File: src/rtl/uart_pkg.sv
// Shared UART definitions: receiver state encoding, oversampling constants
// and a small width helper.
package uart_pkg;

  typedef enum logic [1:0] {
    IDLE  = 2'd0,
    START = 2'd1,
    DATA  = 2'd2,
    STOP  = 2'd3
  } rx_state_e;

  localparam int unsigned OVERSAMPLE = 16;
  localparam int unsigned TICK_W     = $clog2(OVERSAMPLE);

  // Tick index at the middle of the start bit, measured from the detected edge.
  localparam logic [TICK_W-1:0] MID_TICK = TICK_W'(OVERSAMPLE / 2 - 1);
  // Tick index one full bit after the previous mid-bit sample.
  localparam logic [TICK_W-1:0] BIT_TICK = TICK_W'(OVERSAMPLE - 1);

  // Counter width able to index n items; never narrower than one bit.
  function automatic int unsigned cnt_width(input int unsigned n);
    return (n > 1) ? $clog2(n) : 1;
  endfunction

endpackage

File: src/rtl/rx_sync.sv
// Two-flop synchroniser for a single asynchronous input. The reset value is
// a parameter so idle-high serial lines do not produce a spurious edge out
// of reset.
module rx_sync #(
  parameter logic RST_VAL = 1'b1
) (
  input  logic clk_i,
  input  logic rst_i,
  input  logic d_i,
  output logic q_o
);

  logic meta_q;
  logic sync_q;

  // Two-stage capture of the asynchronous input.
  always_ff @(posedge clk_i) begin
    if (rst_i) begin
      meta_q <= RST_VAL;
      sync_q <= RST_VAL;
    end else begin
      meta_q <= d_i;
      sync_q <= meta_q;
    end
  end

  assign q_o = sync_q;

endmodule

File: src/rtl/uart_rx_axis.sv
// 8N1 UART receiver driven by a 16x oversample tick, presenting each good
// byte on an AXI4-Stream master port. Bad stop bits and bytes that arrive
// while the output register is still occupied are reported as single-cycle
// pulses and the byte is discarded.
module uart_rx_axis
  import uart_pkg::*;
#(
  parameter int unsigned DATA_BITS = 8
) (
  input  logic                 clk_i,
  input  logic                 rst_i,
  input  logic                 baud_i,
  input  logic                 rx_i,
  output logic [DATA_BITS-1:0] m_axis_tdata,
  output logic                 m_axis_tvalid,
  input  logic                 m_axis_tready,
  output logic                 frame_err_o,
  output logic                 overrun_o
);

  localparam int unsigned       BIT_W    = cnt_width(DATA_BITS);
  localparam logic [BIT_W-1:0]  LAST_BIT = BIT_W'(DATA_BITS - 1);

  logic                 rx_s;
  logic                 prev_q;
  rx_state_e            state_q;
  logic [TICK_W-1:0]    tick_cnt_q;
  logic [BIT_W-1:0]     bit_cnt_q;
  logic [DATA_BITS-1:0] sh_q;
  logic [DATA_BITS-1:0] tdata_q;
  logic                 tvalid_q;
  logic                 frame_err_q;
  logic                 overrun_q;

  logic                 fall_d;
  logic                 accept_d;
  logic                 room_d;
  logic [TICK_W-1:0]    tick_inc_d;

  rx_sync #(
    .RST_VAL (1'b1)
  ) u_rx_sync (
    .clk_i (clk_i),
    .rst_i (rst_i),
    .d_i   (rx_i),
    .q_o   (rx_s)
  );

  // Shared decodes: start edge, downstream acceptance and output-register room.
  always_comb begin
    fall_d     = prev_q & ~rx_s;
    accept_d   = tvalid_q & m_axis_tready;
    room_d     = ~tvalid_q | m_axis_tready;
    tick_inc_d = tick_cnt_q + TICK_W'(1);
  end

  // Receive state machine together with the AXI output register and error pulses.
  always_ff @(posedge clk_i) begin
    if (rst_i) begin
      state_q     <= IDLE;
      prev_q      <= 1'b1;
      tick_cnt_q  <= '0;
      bit_cnt_q   <= '0;
      sh_q        <= '0;
      tdata_q     <= '0;
      tvalid_q    <= 1'b0;
      frame_err_q <= 1'b0;
      overrun_q   <= 1'b0;
    end else begin
      frame_err_q <= 1'b0;
      overrun_q   <= 1'b0;

      // A handshake empties the register; a load in the same cycle overrides below.
      if (accept_d) begin
        tvalid_q <= 1'b0;
      end

      if (baud_i) begin
        prev_q <= rx_s;

        unique case (state_q)
          IDLE: begin
            // Edge-triggered so a line stuck low cannot start a new frame.
            if (fall_d) begin
              tick_cnt_q <= '0;
              state_q    <= START;
            end
          end

          START: begin
            if (tick_cnt_q == MID_TICK) begin
              if (!rx_s) begin
                tick_cnt_q <= '0;
                bit_cnt_q  <= '0;
                state_q    <= DATA;
              end else begin
                state_q <= IDLE;
              end
            end else begin
              tick_cnt_q <= tick_inc_d;
            end
          end

          DATA: begin
            tick_cnt_q <= tick_inc_d;
            if (tick_cnt_q == BIT_TICK) begin
              sh_q <= {rx_s, sh_q[DATA_BITS-1:1]};
              if (bit_cnt_q == LAST_BIT) begin
                state_q <= STOP;
              end else begin
                bit_cnt_q <= bit_cnt_q + BIT_W'(1);
              end
            end
          end

          STOP: begin
            tick_cnt_q <= tick_inc_d;
            if (tick_cnt_q == BIT_TICK) begin
              // Returning to IDLE at mid stop bit lets a back-to-back start edge be seen.
              state_q <= IDLE;
              if (rx_s) begin
                if (room_d) begin
                  tdata_q  <= sh_q;
                  tvalid_q <= 1'b1;
                end else begin
                  overrun_q <= 1'b1;
                end
              end else begin
                frame_err_q <= 1'b1;
              end
            end
          end

          default: begin
            state_q <= IDLE;
          end
        endcase
      end
    end
  end

  assign m_axis_tdata  = tdata_q;
  assign m_axis_tvalid = tvalid_q;
  assign frame_err_o   = frame_err_q;
  assign overrun_o     = overrun_q;

endmodule
File: config.mk
export PLATFORM = asap7
export DESIGN_NAME = uart_rx_axis
export DESIGN_NICKNAME = d
export VERILOG_FILES = /design/src/rtl/uart_pkg.sv /design/src/rtl/rx_sync.sv /design/src/rtl/uart_rx_axis.sv
export SDC_FILE = /design/constraint.sdc
export NUM_CORES = 1
export LEC_CHECK = 0
export BUFFER_PORTS_ARGS = -buffer_cell BUFx2_ASAP7_75t_R
export CAP_MARGIN = 25
export CORE_ASPECT_RATIO = 0.6
export CORE_UTILIZATION = 24
export CORNER = BC
export DETAILED_ROUTE_END_ITERATION = 16
export PLACE_DENSITY_LB_ADDON = 0.25
export SETUP_SLACK_MARGIN = 5.0
export SYNTH_ARGS = -nofsm -noshare
export SYNTH_HDL_FRONTEND = slang
export SYNTH_SLANG_ARGS = --single-unit
File: constraint.sdc
# times in ps, capacitances in fF
create_clock -name clk_i -period 213 [get_ports clk_i]
set_input_delay 10.65 -clock clk_i [delete_from_list [all_inputs] [get_ports clk_i]]
set_output_delay 10.65 -clock clk_i [all_outputs]
set_load 3 [all_outputs]
==> flow_summary.yaml, run 1 <==
floorplanning:
  num_rows: 26
  die_w_um: 14.1
  io_pins: 16
  initial_core_util: 0.248
  die_h_um: 9.24
  die-area_um2: 130
  core_um2: 84.5
power_and_ir_drop:
  peakVddDrop_mv: 2.74
  power_density_nw_per_um2: 16500
  leakagePower_nw: 16.3
  total_power_mw: 0.407
clocking:
  clock_latency_ps: 40
  clock-sinks: 31
  clkTransAtPathRegs_ps: 14
  postCtsSetupRepairBufs: 0
  root_buffer: "BUFx4"
  ctsHtreeMaxLevel: 2
  cts_made_buffers: 5
  cts_tree: "done"
  clk_path_buf_depth: 2
sta:
  slew_headroom: 0.625
  setup-violations-final: 0
  worst_pin_slew_ps: 120
  slew_violations: 0
  timing.final.crit_share: 0.895
  max_freq_mhz: 5250
  hold_viol: 0
  fin_worst_skew_ps: 1.71
  min_period_ps: 191
  rsz0062_at_grt: "no"
worst_setup_path:
  cp.required_ps: 246
  path_common_cell: "OR4x2"
  worstSetupPathType: "reg2reg"
  critPathLaunch: "tick_cnt_q[3]"
  crit_path_max_incr_delay_ps: 39
  cpLargestDelayFamily: "simple AND/OR/NAND/NOR gates"
  path_cells: "OR4x2 > OR4x2 > OR3x1 > BUFx6f > NAND2x1 > OA211x2"
  path_max_fanout: 16
  cp_num_buf_inv: 1
  ff2ff_path_depth: 6
  startpoint_type: "flip-flop"
  rr_endpoint: "m_axis_tdata[7]"
  endpoint: "m_axis_tdata[7]"
  r2r_start: "tick_cnt_q[3]"
  endpoint_kind: "flip-flop"
  cp_slowest_cell: "DFFHQNx1"
  path_depth: 6
  regToRegSetupSlack_ps: 22
  arrival_ps: 224
place:
  dpl.hpwl_um: 244
  finalWeightedCongestion: 0.495
  portBuffers: 15
  placed_area_um2: 23.4
  dp.cells: 231
grt:
  grt_max_degree: 28
  grt_pass1_vias: 1284
  track_usage: 0.0355
  grt_pass1_wl_um: 591
  overflow: 0
yosys:
  synth_fp_nets: 171
  avgSynthCellArea_um2: 0.126
  synthCells: 166
  ys_seq_elements: 31
  netlist_area_um2: 21.0
  yosysUniqueCellTypes: 23
  yosysWarningCount: 1
  yosysSeqAreaShare: 0.431
route:
  dr.pass1.iters: 3
  drt_wl_total_um: 342
  wl_per_cell_um: 1.39
  antenna_left: 0
  drcViolationCount: 0
  vias_per_cell: 5.57
  num_vias: 1369
  first_iter_violations: 46
layout:
  n_antenna_cell: 0
  nFillCells: 395
  final_layout_size_suffix_gt1_frac: 0.387
  multi_input_area_um2: 9.45
  design_area_um2: 24.7
  layout.nets: 198
  seqCellArea_um2: 9.04
  instances_no_fill: 246
  areaGrowthSynthToFinish_pct: 17.7
outcome:
  status: "completed"
job:
  maxCapViolCount: 0
worst_hold_path:
  min_path_type: "in2reg"
timing repair:
action,in CTS,in global routing
hold endpoints to repair,5,2
hold buffers,5,2
resized for setup,0,0
synth_stat cells:
| library cell | n | area [µm²] |
|---|---|---|
| OA211x2 | 22 | 2.57 |
| NAND3x1 | 2 | 0.321 |
| AO211x2 | 1 | 0.233 |
| AO21x1 | 6 | 0.525 |
| OR3x1 | 5 | 0.437 |
| NOR3x1 | 2 | 0.321 |
| NAND2x1 | 24 | 2.10 |
| AND4x1 | 3 | 0.306 |
| INVx1 | 33 | 1.44 |
| AND5x1 | 1 | 0.117 |
| OR2x2 | 1 | 0.0875 |
| OR4x2 | 3 | 0.350 |
| BUFx12f | 1 | 0.262 |
| OA21x2 | 4 | 0.408 |
| OR5x1 | 1 | 0.117 |
| BUFx2 | 9 | 0.656 |
| XNOR2x2 | 1 | 0.160 |
| AND2x2 | 4 | 0.350 |
| BUFx6f | 1 | 0.146 |
| NOR2x1 | 3 | 0.262 |
| DFFHQNx1 | 31 | 9.04 |
| AND3x1 | 5 | 0.437 |
| AOI21x1 | 3 | 0.350 |
worst min-delay path: stages:
cell and delay [ps]:
BUFx2 14, INVx1 12, AO21x1 14, NAND2x1 5
final cells by class:
cell class,count,area share
multi-input combinational,91,0.382
sequential,31,0.366
timing repair buffer,31,0.0991
tap,52,0.0614
inverter,33,0.0584
clock buffer,8,0.0330
per-stage QoR:
stage / setup slack [ps] / util / TNS, ps / hold WS [ps]
3_3_place_gp: 19.9 / 0.277 / 0 / 25.7
2_1_floorplan: -5.86 / - / -11.7 / 5.38
3_5_place_dp: 18.6 / 0.277 / 0 / 25.6
6_report: 22.4 / 0.292 / 0 / 5.34
4_1_cts: 22.1 / 0.291 / 0 / 0.0748
5_1_grt: 16.5 / 0.292 / 0 / 4.66
layer usage:
layer | routed length [µm] | part of all wire | GRT usage | up-vias
M1 | - | - | - | 598
M2 | 188 | 0.55 | 0.0990 | 721
M3 | 120 | 0.35 | 0.0484 | 39
M4 | 22 | 0.064 | 0.0148 | 11
M5 | 11 | 0.032 | 0.0148 | 0
M6 | 0 | 0 | 0 | 0
M7 | 0 | 0 | 0 | -
state kept, by name, summed over array words and instances (netlist names):
| register | flops |
|---|---|
| overrun_o | 1 |
| prev_q | 1 |
| m_axis_tdata | 8 |
| state_q | 2 |
| u_rx_sync.meta_q | 1 |
| frame_err_o | 1 |
| tick_cnt_q | 4 |
| m_axis_tvalid | 1 |
| bit_cnt_q | 3 |
| u_rx_sync.q_o | 1 |
| sh_q | 8 |
cell usage in the layout, fill, tap and decap left out:
cell type and count:
OR5x1 1, DFFHQNx1 31, NAND3x1 2, OA211x2 22
NOR2x1 3, OR2x2 1, AOI21x1 3, BUFx6f 1
AND4x1 3, BUFx3 8, AND5x1 1, NOR3x1 2
NAND2x1 24, AO21x1 6, OR4x2 3, OR3x1 5
AND2x2 4, AND3x1 5, INVx1 33, AO211x2 1
BUFx4 5, BUFx2 23, OA21x2 4, BUFx4f 2
XNOR2x2 1
power breakdown:
| group | internal, mW | switching [mW] | total (mW) |
|---|---|---|---|
| registers | 0.221 | 0.00276 | 0.224 |
| logic | 0.0120 | 0.0131 | 0.0251 |
| clock network | 0.0845 | 0.0730 | 0.158 |
| total | 0.318 | 0.0889 | 0.407 |
worst min path at each step:
stage          startpoint                to  slack [ps]  cells after the start
2_1_floorplan       rst_i     tick_cnt_q[3]           5                      1
3_3_place_gp        rst_i     tick_cnt_q[3]          26                      2
3_5_place_dp        rst_i     tick_cnt_q[3]          26                      2
4_1_cts             rst_i  u_rx_sync.meta_q        0.07                      3
5_1_grt            baud_i            prev_q           5                      4
6_report           baud_i            prev_q           5                      4
logic make-up after synthesis:
kind of cell / count (synthesis) / share of synthesized area
compound gates: 36 / 0.194
flops: 31 / 0.431
buf+inv: 44 / 0.119
xor+xnor: 1 / 0.00764
simple gates: 54 / 0.248
Power figures use the tool's default switching activity.
==> inputs of run 2 (changes only) <==
Settings changed: ABC_AREA from default to 1, CTS_CLUSTER_SIZE from default to 16.
==> run 2 against run 1 <==
- clock-buffer cell count is 1 lower
- power is 8.8% higher
- synthesized area is 21% higher
- flip-flop and latch count stayed put
- first-iteration DRC count is 72% lower
- cell area is 17% higher
- non-clock buffer count is 6 lower
- die area is 17% higher
- sequential share of layout area is 5.3 points lower
- via count is 8.5% higher
==> flow_summary.yaml, run 2 <==
outcome:
  status: "completed"
grt:
  grt_pass1_wl_um: 682
  grt_util_m3: 0.0516
  overflow: 0
  use_m2: 0.0987
  grtUsagem4: 0.0187
  grt_max_degree: 17
  grt_pass1_vias: 1410
  track_usage: 0.0365
  busiest_layer: "M2"
place:
  portBuffers: 15
  finalWeightedCongestion: 0.500
  dpl.hpwl_um: 308
  dp.cells: 266
  pre_cts_ws_ps: 30.1
clocking:
  clock-sinks: 31
  ctsHtreeMaxLevel: 2
  cts_made_buffers: 5
  clock_latency_ps: 41
  postCtsSetupRepairBufs: 0
  clk_path_buf_depth: 2
  cts_tree: "done"
  clkTransAtPathRegs_ps: 16
  root_buffer: "BUFx4"
yosys:
  netlist_area_um2: 25.3
  yosysWarningCount: 1
  synth_top_area_share: 0.357
  async_flop_share: 0
  yosys-top-cells-count: "INVx1 (32), DFFHQNx1 (31), AOI21x1 (26)"
  avgSynthCellArea_um2: 0.130
  synth_fp_nets: 200
  ys_seq_elements: 31
  synth_top_area_cell: "DFFHQNx1"
  yosysUniqueCellTypes: 22
  synth_area_leaders: "DFFHQNx1 (36%), AOI21x1 (12%), OAI21x1 (9.2%), NOR2x1 (6.2%), INVx1 (5.5%)"
  synth_flop_cell: "DFFHQNx1"
  yosysMostFrequentCell: "INVx1"
  synthCells: 195
  yosysSeqAreaShare: 0.357
route:
  num_vias: 1486
  drt_wl_total_um: 405
  vias_per_cell: 5.31
  dr.pass1.iters: 5
  first_iter_violations: 13
  drcViolationCount: 0
  antenna_left: 0
  wl_per_cell_um: 1.45
layout:
  instances_no_fill: 280
  nFillCells: 479
  final_cell_mix: "INVx1 (32), DFFHQNx1 (31), AOI21x1 (26), BUFx2 (21), OAI21x1 (20)"
  layout.nets: 226
  multi_input_area_um2: 13.6
  n_antenna_cell: 0
  areaGrowthSynthToFinish_pct: 13.9
  final_layout_size_suffix_gt1_frac: 0.302
  layout_commonest_cell: "INVx1"
  seqCellArea_um2: 9.04
sta:
  postLayoutSetupSlackWorst_ps: 32.2
  holdWs_ps: 4.36
  min_period_ps: 181
  worst_pin_slew_ps: 67.2
  slew_violations: 0
  setup-violations-final: 0
  fin_worst_skew_ps: 2.57
  rsz0062_at_grt: "no"
  max_freq_mhz: 5530
  timing.final.crit_share: 0.849
  setup_tns_ps: 0
  hold_viol: 0
  slew_headroom: 0.790
floorplanning:
  num_rows: 29
  die_h_um: 9.96
  io_pins: 16
  core_um2: 104
  die_w_um: 15.3
  initial_core_util: 0.245
  die-area_um2: 152
worst_setup_path:
  arrival_ps: 211
  endpoint_kind: "flip-flop"
  crit_path_max_incr_delay_ps: 56
  path_cells: "NOR3x2 > NAND2x2 > NOR2x2 > NAND2x2 > OAI21x1 > AOI21x1"
  r2r_start: "tick_cnt_q[0]"
  cp.required_ps: 243
  cp_num_buf_inv: 0
  cpLargestDelayFamily: "simple AND/OR/NAND/NOR gates"
  path_common_cell: "NAND2x2"
  path_max_fanout: 16
  worstSetupPathType: "reg2reg"
  startpoint_type: "flip-flop"
  cp_slowest_cell: "DFFHQNx1"
  critPathLaunch: "tick_cnt_q[0]"
power_and_ir_drop:
  leakagePower_nw: 17.0
  power_density_nw_per_um2: 15300
  peakVddDrop_mv: 3.79
worst_hold_path:
  min_path_type: "in2reg"
  hp-start: "rst_i"
job:
  maxCapViolCount: 0
run 2: changes by cell type in the layout (fill, tap and decap cells not counted), sizes merged, moves of 4 or more:
| cell | change |
|---|---|
| AND2 | +7 |
| INV | +5 |
| AOI21 | +23 |
| BUF | -7 |
| OA21 | -4 |
| OAI21 | +20 |
| NOR2 | +22 |
| OA211 | -22 |
| NAND2 | -7 |
| OR3 | -5 |
run 2: final timing paths:
check	end	slack, ps	depth (start not counted)
max	sh_q[0]	32	6
min	bit_cnt_q[0]	4	3
max reg2reg	sh_q[0]	32	6
min reg2reg	u_rx_sync.q_o	32	1
run 2: cell type report:
type | instances | area share
Inverter | 37 | 0.0591
Clock inverter | 1 | 0.00253
Timing Repair Buffer | 25 | 0.0672
Multi-Input combinational cell | 121 | 0.470
Sequential cell | 31 | 0.313
Clock buffer | 7 | 0.0298
Tap cell | 58 | 0.0586
run 2: through the flow:
stage,power [mW],util,area (µm²)
after global placement,0.265,0.265,27.5
after detailed placement,0.265,0.265,27.5
after CTS,0.448,0.279,28.9
after global routing,0.455,0.279,28.9
after floorplan,0.260,-,25.3
final,0.442,0.279,28.9
run 2: routing by layer:
metal  vias up  wire length (µm)
M3          34               150
M7           -                 0
M6           0                 0
M5           0                10
M4          13                26
M2         782               218
M1         657                 -
run 2: timing repair:
item / 4_1_cts / 5_1_grt
endpoints found under the hold margin: 8 / 0
hold buffers: 6 / 0
gates resized for setup: 0 / 0
run 2: cell families (layout without fill, tap and decap cells):
group	after synthesis	in the layout	share of synthesized area
and+or+nand+nor	65	65	0.286
AOI/OAI and AO/OA	55	55	0.243
DFF	31	31	0.357
buffers and inverters	43	70	0.108
xor gates and xnor gates	1	1	0.00633
run 2: power by group:
group,internal (mW),total [mW],switching (mW)
clock,0.101,0.184,0.0827
combinational,0.0125,0.0369,0.0244
sequential,0.221,0.222,0.000984
run 2: worst min-delay path: stages:
cell	delay, ps
BUFx2	10
BUFx2	26
AOI21x1	9
